[src/rtl/lsu_pkg.sv]
// lsu_pkg -- shared definitions for the load/store unit.
//   funct3_t       : RV32I load/store width codes
//   state_t        : control FSM states
//   READ_LATENCY_DEFAULT : cycles from vaddr presented to q valid
//   access_faults(): decides whether a request must be rejected before
//                    touching the mmu (illegal width code or misalignment)
package lsu_pkg;

    localparam int READ_LATENCY_DEFAULT = 3;

    typedef enum logic [2:0] {
        F3_B  = 3'b000,
        F3_H  = 3'b001,
        F3_W  = 3'b010,
        F3_BU = 3'b100,
        F3_HU = 3'b101
    } funct3_t;

    typedef enum logic [1:0] {
        ST_IDLE,
        ST_ACCESS,
        ST_WAIT,
        ST_RESP
    } state_t;

    // Unsigned widths only exist for loads, so BU/HU with a store is illegal.
    function automatic logic access_faults(input logic       is_store,
                                           input logic [2:0] f3,
                                           input logic [1:0] byte_off);
        logic fault;
        case (f3)
            F3_B:         fault = 1'b0;
            F3_H:         fault = byte_off[0];
            F3_W:         fault = (byte_off != 2'b00);
            F3_BU, F3_HU: fault = is_store;
            default:      fault = 1'b1;
        endcase
        return fault;
    endfunction

endpackage

[src/rtl/lsu_load_align.sv]
// lsu_load_align -- combinational extract/extend of a load result.
// Ports:
//   q        in  32  raw word returned by the mmu
//   addr     in  2   byte offset of the load within the word
//   funct3   in  3   width code (B, H, W, BU, HU)
//   loadData out 32  right-aligned, sign/zero-extended result
module lsu_load_align
    import lsu_pkg::*;
(
    input  logic [31:0] q,
    input  logic [1:0]  addr,
    input  logic [2:0]  funct3,
    output logic [31:0] loadData
);

    logic [31:0] shifted;

    // Bring the addressed byte/halfword down to bit 0.
    assign shifted = q >> {addr, 3'b000};

    always_comb begin
        loadData = shifted;
        case (funct3)
            F3_B:    loadData = {{24{shifted[7]}}, shifted[7:0]};
            F3_BU:   loadData = {24'b0, shifted[7:0]};
            F3_H:    loadData = {{16{shifted[15]}}, shifted[15:0]};
            F3_HU:   loadData = {16'b0, shifted[15:0]};
            default: loadData = shifted;
        endcase
    end

endmodule

[src/rtl/load_store_unit.sv]
// load_store_unit -- single-outstanding RV32I load/store unit between the
// CPU and an mmu with a fixed read latency.
// CPU side:
//   reqValid/reqReady  request handshake (ready only in IDLE)
//   isStore, funct3, addr, storeData  request fields
//   respValid          one-cycle completion pulse
//   loadData           extended load result (valid with respValid)
//   accessFault        misaligned / illegal width (valid with respValid)
// MMU side:
//   vaddr, data, byteena, memWE  outputs, zero outside ACCESS/WAIT
//   q                            read data, valid READ_LATENCY cycles
//                                after vaddr is first presented
module load_store_unit
    import lsu_pkg::*;
#(
    parameter int READ_LATENCY = READ_LATENCY_DEFAULT
) (
    input  logic        clock,
    input  logic        RST,
    input  logic        reqValid,
    output logic        reqReady,
    input  logic        isStore,
    input  logic [2:0]  funct3,
    input  logic [31:0] addr,
    input  logic [31:0] storeData,
    output logic        respValid,
    output logic [31:0] loadData,
    output logic        accessFault,
    output logic [31:0] vaddr,
    output logic [31:0] data,
    output logic [3:0]  byteena,
    output logic        memWE,
    input  logic [31:0] q
);

    localparam int CNT_W = ($clog2(READ_LATENCY + 1) < 2) ? 2 : $clog2(READ_LATENCY + 1);

    state_t             state_reg, state_next;
    logic [CNT_W-1:0]   cnt_reg, cnt_next;
    logic               fault_reg, fault_next;
    logic [31:0]        load_data_reg, load_data_next;

    // Request fields captured on acceptance.
    logic               is_store_reg;
    logic [2:0]         funct3_reg;
    logic [31:0]        addr_reg;
    logic [31:0]        store_data_reg;
    logic [3:0]         byteena_reg;

    logic               accept;
    logic               req_fault;
    logic [3:0]         req_byteena;
    logic [31:0]        aligned_data;

    assign accept    = reqValid && (state_reg == ST_IDLE);
    assign req_fault = access_faults(isStore, funct3, addr[1:0]);

    always_comb begin
        req_byteena = 4'b1111;
        case (funct3)
            F3_B:    req_byteena = 4'b0001 << addr[1:0];
            F3_H:    req_byteena = 4'b0011 << addr[1:0];
            default: req_byteena = 4'b1111;
        endcase
    end

    lsu_load_align u_align (
        .q        (q),
        .addr     (addr_reg[1:0]),
        .funct3   (funct3_reg),
        .loadData (aligned_data)
    );

    always_ff @(posedge clock or negedge RST) begin
        if (!RST) begin
            state_reg      <= ST_IDLE;
            cnt_reg        <= '0;
            fault_reg      <= 1'b0;
            load_data_reg  <= '0;
            is_store_reg   <= 1'b0;
            funct3_reg     <= '0;
            addr_reg       <= '0;
            store_data_reg <= '0;
            byteena_reg    <= '0;
        end else begin
            state_reg     <= state_next;
            cnt_reg       <= cnt_next;
            fault_reg     <= fault_next;
            load_data_reg <= load_data_next;
            if (accept) begin
                is_store_reg   <= isStore;
                funct3_reg     <= funct3;
                addr_reg       <= addr;
                store_data_reg <= storeData << {addr[1:0], 3'b000};
                byteena_reg    <= req_byteena;
            end
        end
    end

    always_comb begin
        state_next     = state_reg;
        cnt_next       = cnt_reg;
        fault_next     = fault_reg;
        load_data_next = load_data_reg;
        case (state_reg)
            ST_IDLE: begin
                cnt_next       = '0;
                fault_next     = 1'b0;
                load_data_next = '0;
                if (reqValid) begin
                    if (req_fault) begin
                        state_next = ST_RESP;
                        fault_next = 1'b1;
                    end else begin
                        state_next = ST_ACCESS;
                    end
                end
            end
            ST_ACCESS: begin
                if (is_store_reg) begin
                    state_next = ST_RESP;
                end else begin
                    // vaddr has now been on the bus for one cycle.
                    state_next = ST_WAIT;
                    cnt_next   = CNT_W'(1);
                end
            end
            ST_WAIT: begin
                if (cnt_reg == CNT_W'(READ_LATENCY)) begin
                    state_next     = ST_RESP;
                    cnt_next       = '0;
                    load_data_next = aligned_data;
                end else begin
                    cnt_next = cnt_reg + CNT_W'(1);
                end
            end
            ST_RESP: begin
                state_next     = ST_IDLE;
                fault_next     = 1'b0;
                load_data_next = '0;
            end
            default: state_next = ST_IDLE;
        endcase
    end

    // Outputs decode straight from registered state, so reset clears them
    // immediately and they are zero outside the mmu-facing states.
    assign reqReady    = (state_reg == ST_IDLE);
    assign respValid   = (state_reg == ST_RESP);
    assign accessFault = fault_reg;
    assign loadData    = load_data_reg;
    assign vaddr       = ((state_reg == ST_ACCESS) || (state_reg == ST_WAIT)) ? addr_reg : 32'd0;
    assign memWE       = (state_reg == ST_ACCESS) && is_store_reg;
    assign byteena     = memWE ? byteena_reg : 4'b0000;
    assign data        = memWE ? store_data_reg : 32'd0;

endmodule
[config.mk]
export PLATFORM = asap7
export DESIGN_NAME = load_store_unit
export DESIGN_NICKNAME = d
export VERILOG_FILES = /design/src/rtl/lsu_pkg.sv /design/src/rtl/lsu_load_align.sv /design/src/rtl/load_store_unit.sv
export SDC_FILE = /design/constraint.sdc
export NUM_CORES = 1
export LEC_CHECK = 0
export ABC_AREA = 1
export BUFFER_PORTS_ARGS = -buffer_cell BUFx4_ASAP7_75t_R
export CELL_PAD_IN_SITES_DETAIL_PLACEMENT = 0
export CELL_PAD_IN_SITES_GLOBAL_PLACEMENT = 1
export CORE_MARGIN = 1
export CORE_UTILIZATION = 45
export CORNER = BC
export CTS_CLUSTER_DIAMETER = 25
export CTS_CLUSTER_SIZE = 28
export DETAILED_ROUTE_END_ITERATION = 10
export PLACE_DENSITY_LB_ADDON = 0.1
export SYNTH_ARGS = -nofsm -noshare
export SYNTH_HDL_FRONTEND = slang
export SYNTH_SLANG_ARGS = --single-unit
[constraint.sdc]
# times in ps, capacitances in fF
create_clock -name clock -period 350 [get_ports clock]
set_input_delay 35 -clock clock [delete_from_list [all_inputs] [get_ports clock]]
set_output_delay 35 -clock clock [all_outputs]
set_load 1 [all_outputs]
==> impl_results.md, run 1 <==
* Post-synth ARST share at 1.000
* CP endpoint: vaddr[16]
* Transition time of the tightest slew-check pin at 309.0 ps
* Tightest hold margin at -1.068 ps
* Setup crit end kind: output port
* Routed Antenna Nets at 0
* Initial detailed-routing violation count at 151
* Clock transition at path regs at between 20 and 30 ps
* Core ar. at 207.9 um^2
* Vias in the first global route at 6920
* Crit path required time at 315 ps
* Seq/Total Area, Yosys at 0.4308
* Reg-to-Reg Start: state_reg[1]
* Maximum vdd drop at about 5200 uV
* Pre-CTS setup slack at 98.78 ps
* Num CTS Buffers at 9
* Cell taking the most area after synthesis: DFFASRHQNx1
* Drt wl/cell at slightly below 2 um
* Largest net degree at the start of global routing at 110
* Mapped Area at 95.91 um^2
* Finished Layout Cells at between 1000 and 1500
* # Post-CTS Setup Buffers at 0
* GR Overflow Total at 0
* Final-report setup violation count at 0
* PwrDens at 18850 nW/um^2
* RSZ-0062 raised after global routing: no
* CTS sink cnt at 109
* # IOs at 207
* Drc violations at 0
* Clock buffer depth at 2
* Die span in y at ~17 um
* Final cycle utilization of the critical path at 0.8815
* Reg-to-reg slack, setup at between 80 and 90 ps
* WL M3 at 1016 um
* Detail Placement HPWL at about 1700 um
* Synthesized flop and latch total at 109
* Critical Path Source: state_reg[0]
* Share of layout cells above drive strength 1 at 0.3687
* Failing checks: hold timing
* Final worst path period need at 308.5 ps
* Final core occ at 0.6065
* M4 WL at 195 um
* M2 WL at a little over 900 um
* P_leak at 65.30 nW
* Vias per cell at 6.469
* Synth Flop Type: DFFASRHQNx1
* Outcome: finished with violations
* Yosys top cell area share at 0.4308
* Site row count at 53
* Final RePlAce weighted congestion at 0.5552
* Vias at 7459
* Final Skew at between 3 and 4 ps
* Slack of the critical path at about 41 ps
* DP Cell Count at about 1100
* Area delta synth->final at 31.45%
* Global-route wire length before repair at 3547 um
* HP Class: in2async
* Final Hold Fails at 1
* Fmax at 3.241 GHz
* Worst reg2reg path depth at 6
* Net count reported at finish at 1145
* CTS Root Cell: BUFx4
* I/O Buffers at 206
* Later-pin clock latency in the skew report at 51 ps
* Drt pass-1 iters at 4
* H-tree depth at 3
* MaxCap Viol Count at 0
* Post-Syn Instances at 724
* Ant diodes at 0
* WP data arrival at 274 ps
* Worst Setup Start Kind: flop
* List of most frequent post-synthesis cells: 109 x DFFASRHQNx1, 104 x AO21x1, 93 x AND2x2, 91 x NOR2x1, 83 x INVx1
* Slew Limit Fails at 0
* Relative slew margins at 0.03445
* Setup TNS at 0 ps
* CTS tree: done
* Main area contributors after synthesis: DFFASRHQNx1 43%, AO21x1 9.5%, AND2x2 8.5%, NOR2x1 8.3%, OAI21x1 4.5%
* Total GRT Usage at 0.09863
* Synth warnings at 1
* Die X-Extent at 16.60 um
* Total routed wirelength at between 2000 and 2500 um
* Post-synth cell types at 28
* Die area at 275.5 um^2
* Setup CP Type: reg2out
* Most common cell in the netlist: DFFASRHQNx1
* Syn Area/Cell at 0.1325 um^2
* Worst Path Max Fanout at 34
* Initial Util at 0.4614
* Reg2reg end: addr_reg[29]
==> worst min path at each step <==
| stage | from | endpoint | slack [ps] | depth (start not counted) |
|---|---|---|---|---|
| after floorplan | RST | accessFault | 18 | 0 |
| after global placement | loadData[14] | loadData[14] | 38 | 1 |
| after detailed placement | loadData[11] | loadData[11] | 38 | 1 |
| after CTS | funct3[2] | funct3_reg[2] | 2 | 2 |
| after global routing | funct3[1] | funct3_reg[1] | 0.8 | 2 |
| final | RST | loadData[22] | -1 | 2 |
==> power breakdown <==
group | switching [mW] | internal, mW
registers | 0.123 | 0.651
clock network | 0.181 | 0.0990
logic | 0.691 | 0.631
==> stage by stage <==
stage	cell area (um^2)	power, mW
after floorplan	100.6	1.817
after global placement	121.3	2.099
after detailed placement	121.3	2.103
after CTS	126.0	2.386
after global routing	126.1	2.464
final	126.1	2.376
==> layer usage <==
metal / part of all wire / global-route usage / vias up
M1: - / - / 2846
M2: 0.40 / 0.2357 / 4034
M3: 0.45 / 0.1804 / 437
M4: 0.086 / 0.02912 / 140
M5: 0.059 / 0.04224 / 2
M6: 0 / 0 / 0
M7: 0 / 0 / -
==> critical path, cell delays in order, from the launching register on <==
cell,delay [ps]
DFFASRHQNx1,61
INVx1,15
NAND2x1,20
AND2x2,66
NOR2x1,19
BUFx4,24
==> area by class of cell <==
cell class | instances | area (um^2)
clock buffer | 10 | 1.152
timing repair buffer | 248 | 24.29
tie | 109 | 4.768
fill | 1234 | 81.79
multi-input combinational | 475 | 46.12
inverter | 90 | 4.053
sequential | 109 | 41.32
tap | 106 | 3.091
clock inverter | 6 | 1.283
==> placed cells by master, fill, tap and decap left out, types with 3 or more instances in the layout <==
master | synthesis | routed
OAI22x1 | 7 | 7
NOR2x1 | 91 | 91
AO221x1 | 18 | 18
AO22x1 | 8 | 8
AND2x2 | 93 | 93
OA21x2 | 8 | 8
TIEHIx1 | 1 | 109
BUFx2 | 33 | 32
DFFASRHQNx1 | 109 | 109
BUFx4 | 1 | 215
NAND3x1 | 3 | 3
NAND2x1 | 47 | 47
INVx1 | 83 | 83
BUFx3 | 6 | 9
AND3x1 | 27 | 27
AOI21x1 | 15 | 15
NAND2x2 | 13 | 13
OAI21x1 | 37 | 37
INVx2 | 6 | 6
AO21x1 | 104 | 104
==> timing repair <==
action                                 4_1_cts  5_1_grt
endpoints found under the hold margin       31        1
setup endpoints to repair                    0        0
hold buffers                                31        1
resized for setup                            0        0
==> logic make-up after synthesis <==
family	count (synthesis)	synth area share
DFF	109	0.4308
and+or+nand+nor	277	0.2638
other	1	0.0004561
buffers and inverters	139	0.08787
AOI/OAI and AO/OA	198	0.2171
Power figures use the tool's default switching activity.
==> run 2: changes to the inputs <==
- CORE_UTILIZATION: 45 -> 40
- SLEW_MARGIN: unset -> 20
- clock period: 350 -> 310 ps (I/O delays scaled with it)
==> impl_results.md, run 2 (same netlist as run 1, synthesis figures left out) <==
* Outcome: completed
* Final Hold Fails at 0
* Core ar. at roughly 240 um^2
* Final-layout fill cell count at around 1500
* Switch share at 0.4193
* Clock transition at path regs at around 28 ps
* M4 WL at 241 um
* Crit path required time at between 200 and 300 ps
* CTS sink cnt at around 110
* Top Metal Used: M5
* Final worst path period need at 288.4 ps
* Net Sw Power at 1.122 mW
* Vias in the first global route at 6914
* Tightest hold margin at 4.528 ps
* Worst Setup Start Kind: flop
* Worst Path Max Fanout at 37
* Transition time of the tightest slew-check pin at 227.8 ps
* Global-route wire length before repair at roughly 3600 um
* Ant diodes at 0
* Drc violations at 0
* Finished Layout Cells at approximately 1200
* Die area at 305.7 um^2
* Largest net degree at the start of global routing at 78
* Drt wl/cell at ~2.0 um
* Area delta synth->final at 31.70%
* Clock buffer depth at 2
* I/O Buffers at 206
* Final cycle utilization of the critical path at 0.9304
* Final-report setup violation count at 0
* # IOs at 207
* Detail Placement HPWL at 1750 um
* Setup TNS at 0 ps
* Die X-Extent at 17.48 um
* WP data arrival at 257 ps
* Internal at ~1.6 mW
* Die span in y at 17.48 um
* Vias at 7416
* Later-pin clock latency in the skew report at slightly above 50 ps
* Final RePlAce weighted congestion at between 0.5 and 0.6
* WL M3 at around 1100 um
* Initial detailed-routing violation count at 192
* Vias per cell at 6.360
* Maximum vdd drop at 8700 uV
* Slew Limit Fails at 0
* CTS tree: done
* PwrDens at about 21000 nW/um^2
* Commonest non-fill, non-tap cell in the layout: BUFx4
* DP Cell Count at 1115
* GR Overflow Total at 0
* Setup CP Type: reg2out
* Routed Antenna Nets at 0
* M2 WL at 894 um
* Total GRT Usage at 0.09268
* MaxCap Viol Count at 0
* Num CTS Buffers at 9
* Final Skew at 3.788 ps
* Net count reported at finish at between 1000 and 1500
* Clock network fraction of design power at 0.110
* P_leak at roughly 66 nW
* Share of layout cells above drive strength 1 at 0.3717
* Combinational power share at 0.562
* Fmax at 3.467 GHz
* Relative slew margins at 0.2880
* Setup crit end kind: output port
* Total routed wirelength at 2342 um
* Site row count at 57
* Drt pass-1 iters at 4
* HP Class: in2reg
* Commonest cells after routing, fill and taps aside: 215 x BUFx4, 109 x DFFASRHQNx1, 109 x TIEHIx1
* Initial Util at 0.4035
* H-tree depth at 3
* Part of the power in registers at 0.328
* CTS Root Cell: BUFx4
* RSZ-0062 raised after global routing: no
run 2: changes by cell type in the layout (fill, tap and decap cells not counted):
cell          before  now
BUFx6f             1    3
INVx4              1    2
CKINVDCx8          1    0
CKINVDCx6p67       1    0
BUFx2             32   36
run 2: through the flow:
step,power (mW),cell area (um^2),util,setup WS [ps]
CTS,2.694,126.2,0.5311,25.35
detailed placement,2.394,121.8,0.5126,61.48
finish,2.676,126.3,0.5314,21.59
global placement,2.393,121.8,0.5126,66.55
floorplan,2.051,100.6,-,116.1
global route,2.778,126.3,0.5314,11.05
run 2: critical path: stages, from the launching register on:
cell	delay [ps]
DFFASRHQNx1	60
INVx1	15
NAND2x1	19
NOR2x1	17
BUFx3	28
AND2x2	30
BUFx4	18
run 2: routing by layer:
metal	vias up	track usage
M7	-	0
M6	0	0
M5	0	0.03612
M4	128	0.03619
M3	439	0.1770
M2	3992	0.2079
M1	2857	-
run 2: worst paths after layout:
path                               from           endpoint  slack [ps]  depth (start not counted)
setup / recovery           state_reg[0]           data[30]          22                          6
hold / removal                  addr[4]        addr_reg[4]           5                          3
setup reg to reg            addr_reg[0]       loadData[30]          56                          7
hold reg to reg            loadData[11]       loadData[11]          39                          1
max in group asynchronous           RST  store_data_reg[8]         226                          4
min in group asynchronous           RST       loadData[20]           8                          3
run 2: power groups by stage:
stage               Sequential (mW)  Clock, mW  Combinational (mW)
floorplan                     0.865          0                1.19
global placement              0.892          0                1.50
detailed placement            0.893          0                1.50
CTS                           0.878      0.300                1.52
global route                  0.888      0.313                1.58
finish                        0.877      0.295                1.50
run 2: area by class of cell:
type,instances,area [um^2],area share
Clock buffer,10,1.152,0.009119
Clock inverter,5,0.6998,0.005541
Inverter,90,4.053,0.03209
Multi-Input combinational cell,475,46.12,0.3651
Sequential cell,109,41.32,0.3271
Tap cell,114,3.324,0.02632
Tie cell,109,4.768,0.03775
Timing Repair Buffer,254,24.87,0.1969
run 2: what timing repair did:
action / 4_1_cts / 5_1_grt
hold buffers: 35 / 1
setup buffers: 0 / 0
resized for setup: 0 / 0
endpoints found under the hold margin: 36 / 2
==> run 3: changes to the inputs <==
- SYNTH_HIERARCHICAL: unset -> 1
- SYNTH_MINIMUM_KEEP_SIZE: unset -> 0
==> impl_results.md, run 3 <==
* Outcome: completed
* Transition time of the tightest slew-check pin at 149.5 ps
* M4 WL at between 150 and 200 um
* Vias in the first global route at 7626
* CTS Root Cell: BUFx4
* Area delta synth->final at 29.66%
* Slowest stage delay, CP at 57 ps
* Ant diodes at 0
* Total routed wirelength at 2555 um
* Setup CP Type: reg2out
* I/O Buffers at 206
* Final cycle utilization of the critical path at 0.9466
* Setup TNS at 0 ps
* WP data arrival at 262 ps
* Final worst path period need at 293.5 ps
* Site row count at 60
* # IOs at between 200 and 250
* Global-route wire length before repair at about 4000 um
* Net count reported at finish at around 1200
* Post-Syn Instances at 784
* CTS sink cnt at 109
* Die span in y at around 18 um
* Main area contributors after synthesis: DFFASRHQNx1 38%, OAI21x1 12%, NOR2x1 10%, NAND3x1 5.6%, AO21x1 4.9%
* PwrDens at 22760 nW/um^2
* Combinational power share at 0.606
* Routed Antenna Nets at 0
* Crit path required time at around 280 ps
* Vias at 7943
* Initial detailed-routing violation count at ~140
* Clock transition at path regs at 29 ps
* Later-pin clock latency in the skew report at roughly 50 ps
* Worst Setup Start Kind: flop
* Total GRT Usage at 0.09123
* CP cell instances: INVx2 > NOR2x1 > INVx2 > NAND2x1 > INVx1 > BUFx5 > NOR2x1 > BUFx4
* Synthesized flop and latch total at 109
* MaxCap Viol Count at 0
* Clock network fraction of design power at 0.102
* Worst Path Max Fanout at 31
* Tightest hold margin at 3.554 ps
* Internal at 1.736 mW
* Drt pass-1 iters at 3
* Synth Flop Type: DFFASRHQNx1
* Net Sw Power at 1.455 mW
* Clock buffer depth at 2
* RSZ-0062 raised after global routing: no
* Post-synth ARST share at 1.000
* Maximum vdd drop at 8929 uV
* WL M3 at between 1000 and 1500 um
* Worst path bufs/invs at 5
* P_leak at 71.44 nW
* Switch share at 0.4560
* Drt wl/cell at 2.047 um
* M2 WL at 1044 um
* Die area at 340.1 um^2
* CTS tree: done
* Final RePlAce weighted congestion at between 0.5 and 0.6
* H-tree depth at 3
* Largest net degree at the start of global routing at 64
* Delay-heaviest family, CP: buffers and inverters
* Final Skew at ~3.1 ps
* Final-report setup violation count at 0
* List of most frequent post-synthesis cells: 125 x NOR2x1, 109 x DFFASRHQNx1, 108 x OAI21x1, 80 x INVx1, 61 x AO21x1
* Num CTS Buffers at 9
* Share of layout cells above drive strength 1 at 0.3608
* Relative slew margins at 0.5329
* Commonest non-fill, non-tap cell in the layout: BUFx4
* Synth warnings at 33
* Die X-Extent at 18.44 um
* Core ar. at 265.9 um^2
* Detail Placement HPWL at 1887 um
* Commonest cells after routing, fill and taps aside: 215 x BUFx4, 124 x NOR2x1, 109 x DFFASRHQNx1, 109 x TIEHIx1, 108 x OAI21x1
* Final core occ at 0.5272
* Cell taking the most area after synthesis: DFFASRHQNx1
* Post-synth cell types at 27
* HP Class: in2reg
* Slowest-stage cell, CP: DFFASRHQNx1
* GR Overflow Total at 0
* Vias per cell at 6.365
* Seq/Total Area, Yosys at 0.3821
* Final Hold Fails at 0
* Drc violations at 0
* Most common cell in the netlist: NOR2x1
* Mapped Area at 108.1 um^2
* Part of the power in registers at 0.292
* Setup crit end kind: output port
* Yosys top cell area share at 0.3821
* Fmax at between 3 and 4 GHz
* Initial Util at 0.4066
* Slew Limit Fails at 0
* Syn Area/Cell at 0.1379 um^2
-- run 3: changes by cell type in the layout (fill, tap and decap cells not counted), sizes merged, moves of 24 or more --
cell,change
NAND3,+47
NOR2,+37
AO21,-43
BUF,+24
OAI21,+71
AND2,-34
-- run 3: logic make-up (layout without fill, tap and decap cells) --
kind of cell | after synthesis | in the layout | share of synthesized area
and+or+nand+nor | 299 | 299 | 0.2958
AOI/OAI and AO/OA | 231 | 231 | 0.2363
buffers and inverters | 144 | 380 | 0.08534
DFF | 109 | 109 | 0.3821
other | 1 | 109 | 0.0004045
-- run 3: final timing paths --
kind / startpoint / endpoint / slack [ps] / cells after the start
setup / recovery: state_reg[0] / vaddr[3] / 17 / 8
hold / removal: addr[11] / addr_reg[11] / 4 / 3
setup reg to reg: addr_reg[0] / loadData[11] / 51 / 9
hold reg to reg: loadData[23] / loadData[23] / 38 / 1
max in group asynchronous: RST / addr_reg[0] / 210 / 3
min in group asynchronous: RST / store_data_reg[29] / 6 / 2
-- run 3: final cells by class --
type | count | area [um^2]
fillers | 1537 | 125.7
multi-input cells | 530 | 57.66
flip-flops and latches | 109 | 41.32
repair buffers | 276 | 26.55
tie cells | 109 | 4.768
inverters | 88 | 4.053
well taps | 120 | 3.499
clock buffers | 12 | 1.502
clock inverters | 4 | 0.8602
-- run 3: metrics by stage --
step                area (um^2)  setup slack, ps  cells  power [mW]
detailed placement        133.6            40.92   1177       2.861
floorplan                 112.9            107.9    892       2.495
global placement          133.6            42.40   1177       2.859
CTS                       139.7            4.907   1244       3.197
finish                    140.2            16.54   1248       3.192
global route              140.2            2.300   1248       3.325
-- run 3: what timing repair did --
item	CTS	global route
hold buffers	51	0
setup endpoints to repair	27	47
resized for setup	2	5
pin swaps	0	0
endpoints found under the hold margin	56	0
setup buffers	0	4
-- run 3: worst register-to-register path, delay by kind of cell, from the launching register on --
kind,cells,stage delay (ps)
buf+inv,3,103
flops,1,47
simple gates,2,40
compound gates,4,67
-- run 3: routing by layer --
| layer | part of all wire | up-vias | track usage |
|---|---|---|---|
| M6 | 0 | 0 | 0 |
| M3 | 0.47 | 384 | 0.1754 |
| M4 | 0.076 | 121 | 0.02886 |
| M5 | 0.040 | 0 | 0.02580 |
| M7 | 0 | - | 0 |
| M1 | - | 3078 | - |
| M2 | 0.41 | 4360 | 0.2191 |
-- run 3: power groups by stage --
| stage | combinational (mW) | clock, mW | sequential (mW) |
|---|---|---|---|
| 3_3_place_gp | 1.91 | 0 | 0.950 |
| 6_report | 1.94 | 0.325 | 0.932 |
| 5_1_grt | 2.04 | 0.343 | 0.945 |
| 2_1_floorplan | 1.58 | 0 | 0.914 |
| 3_5_place_dp | 1.91 | 0 | 0.950 |
| 4_1_cts | 1.93 | 0.330 | 0.936 |
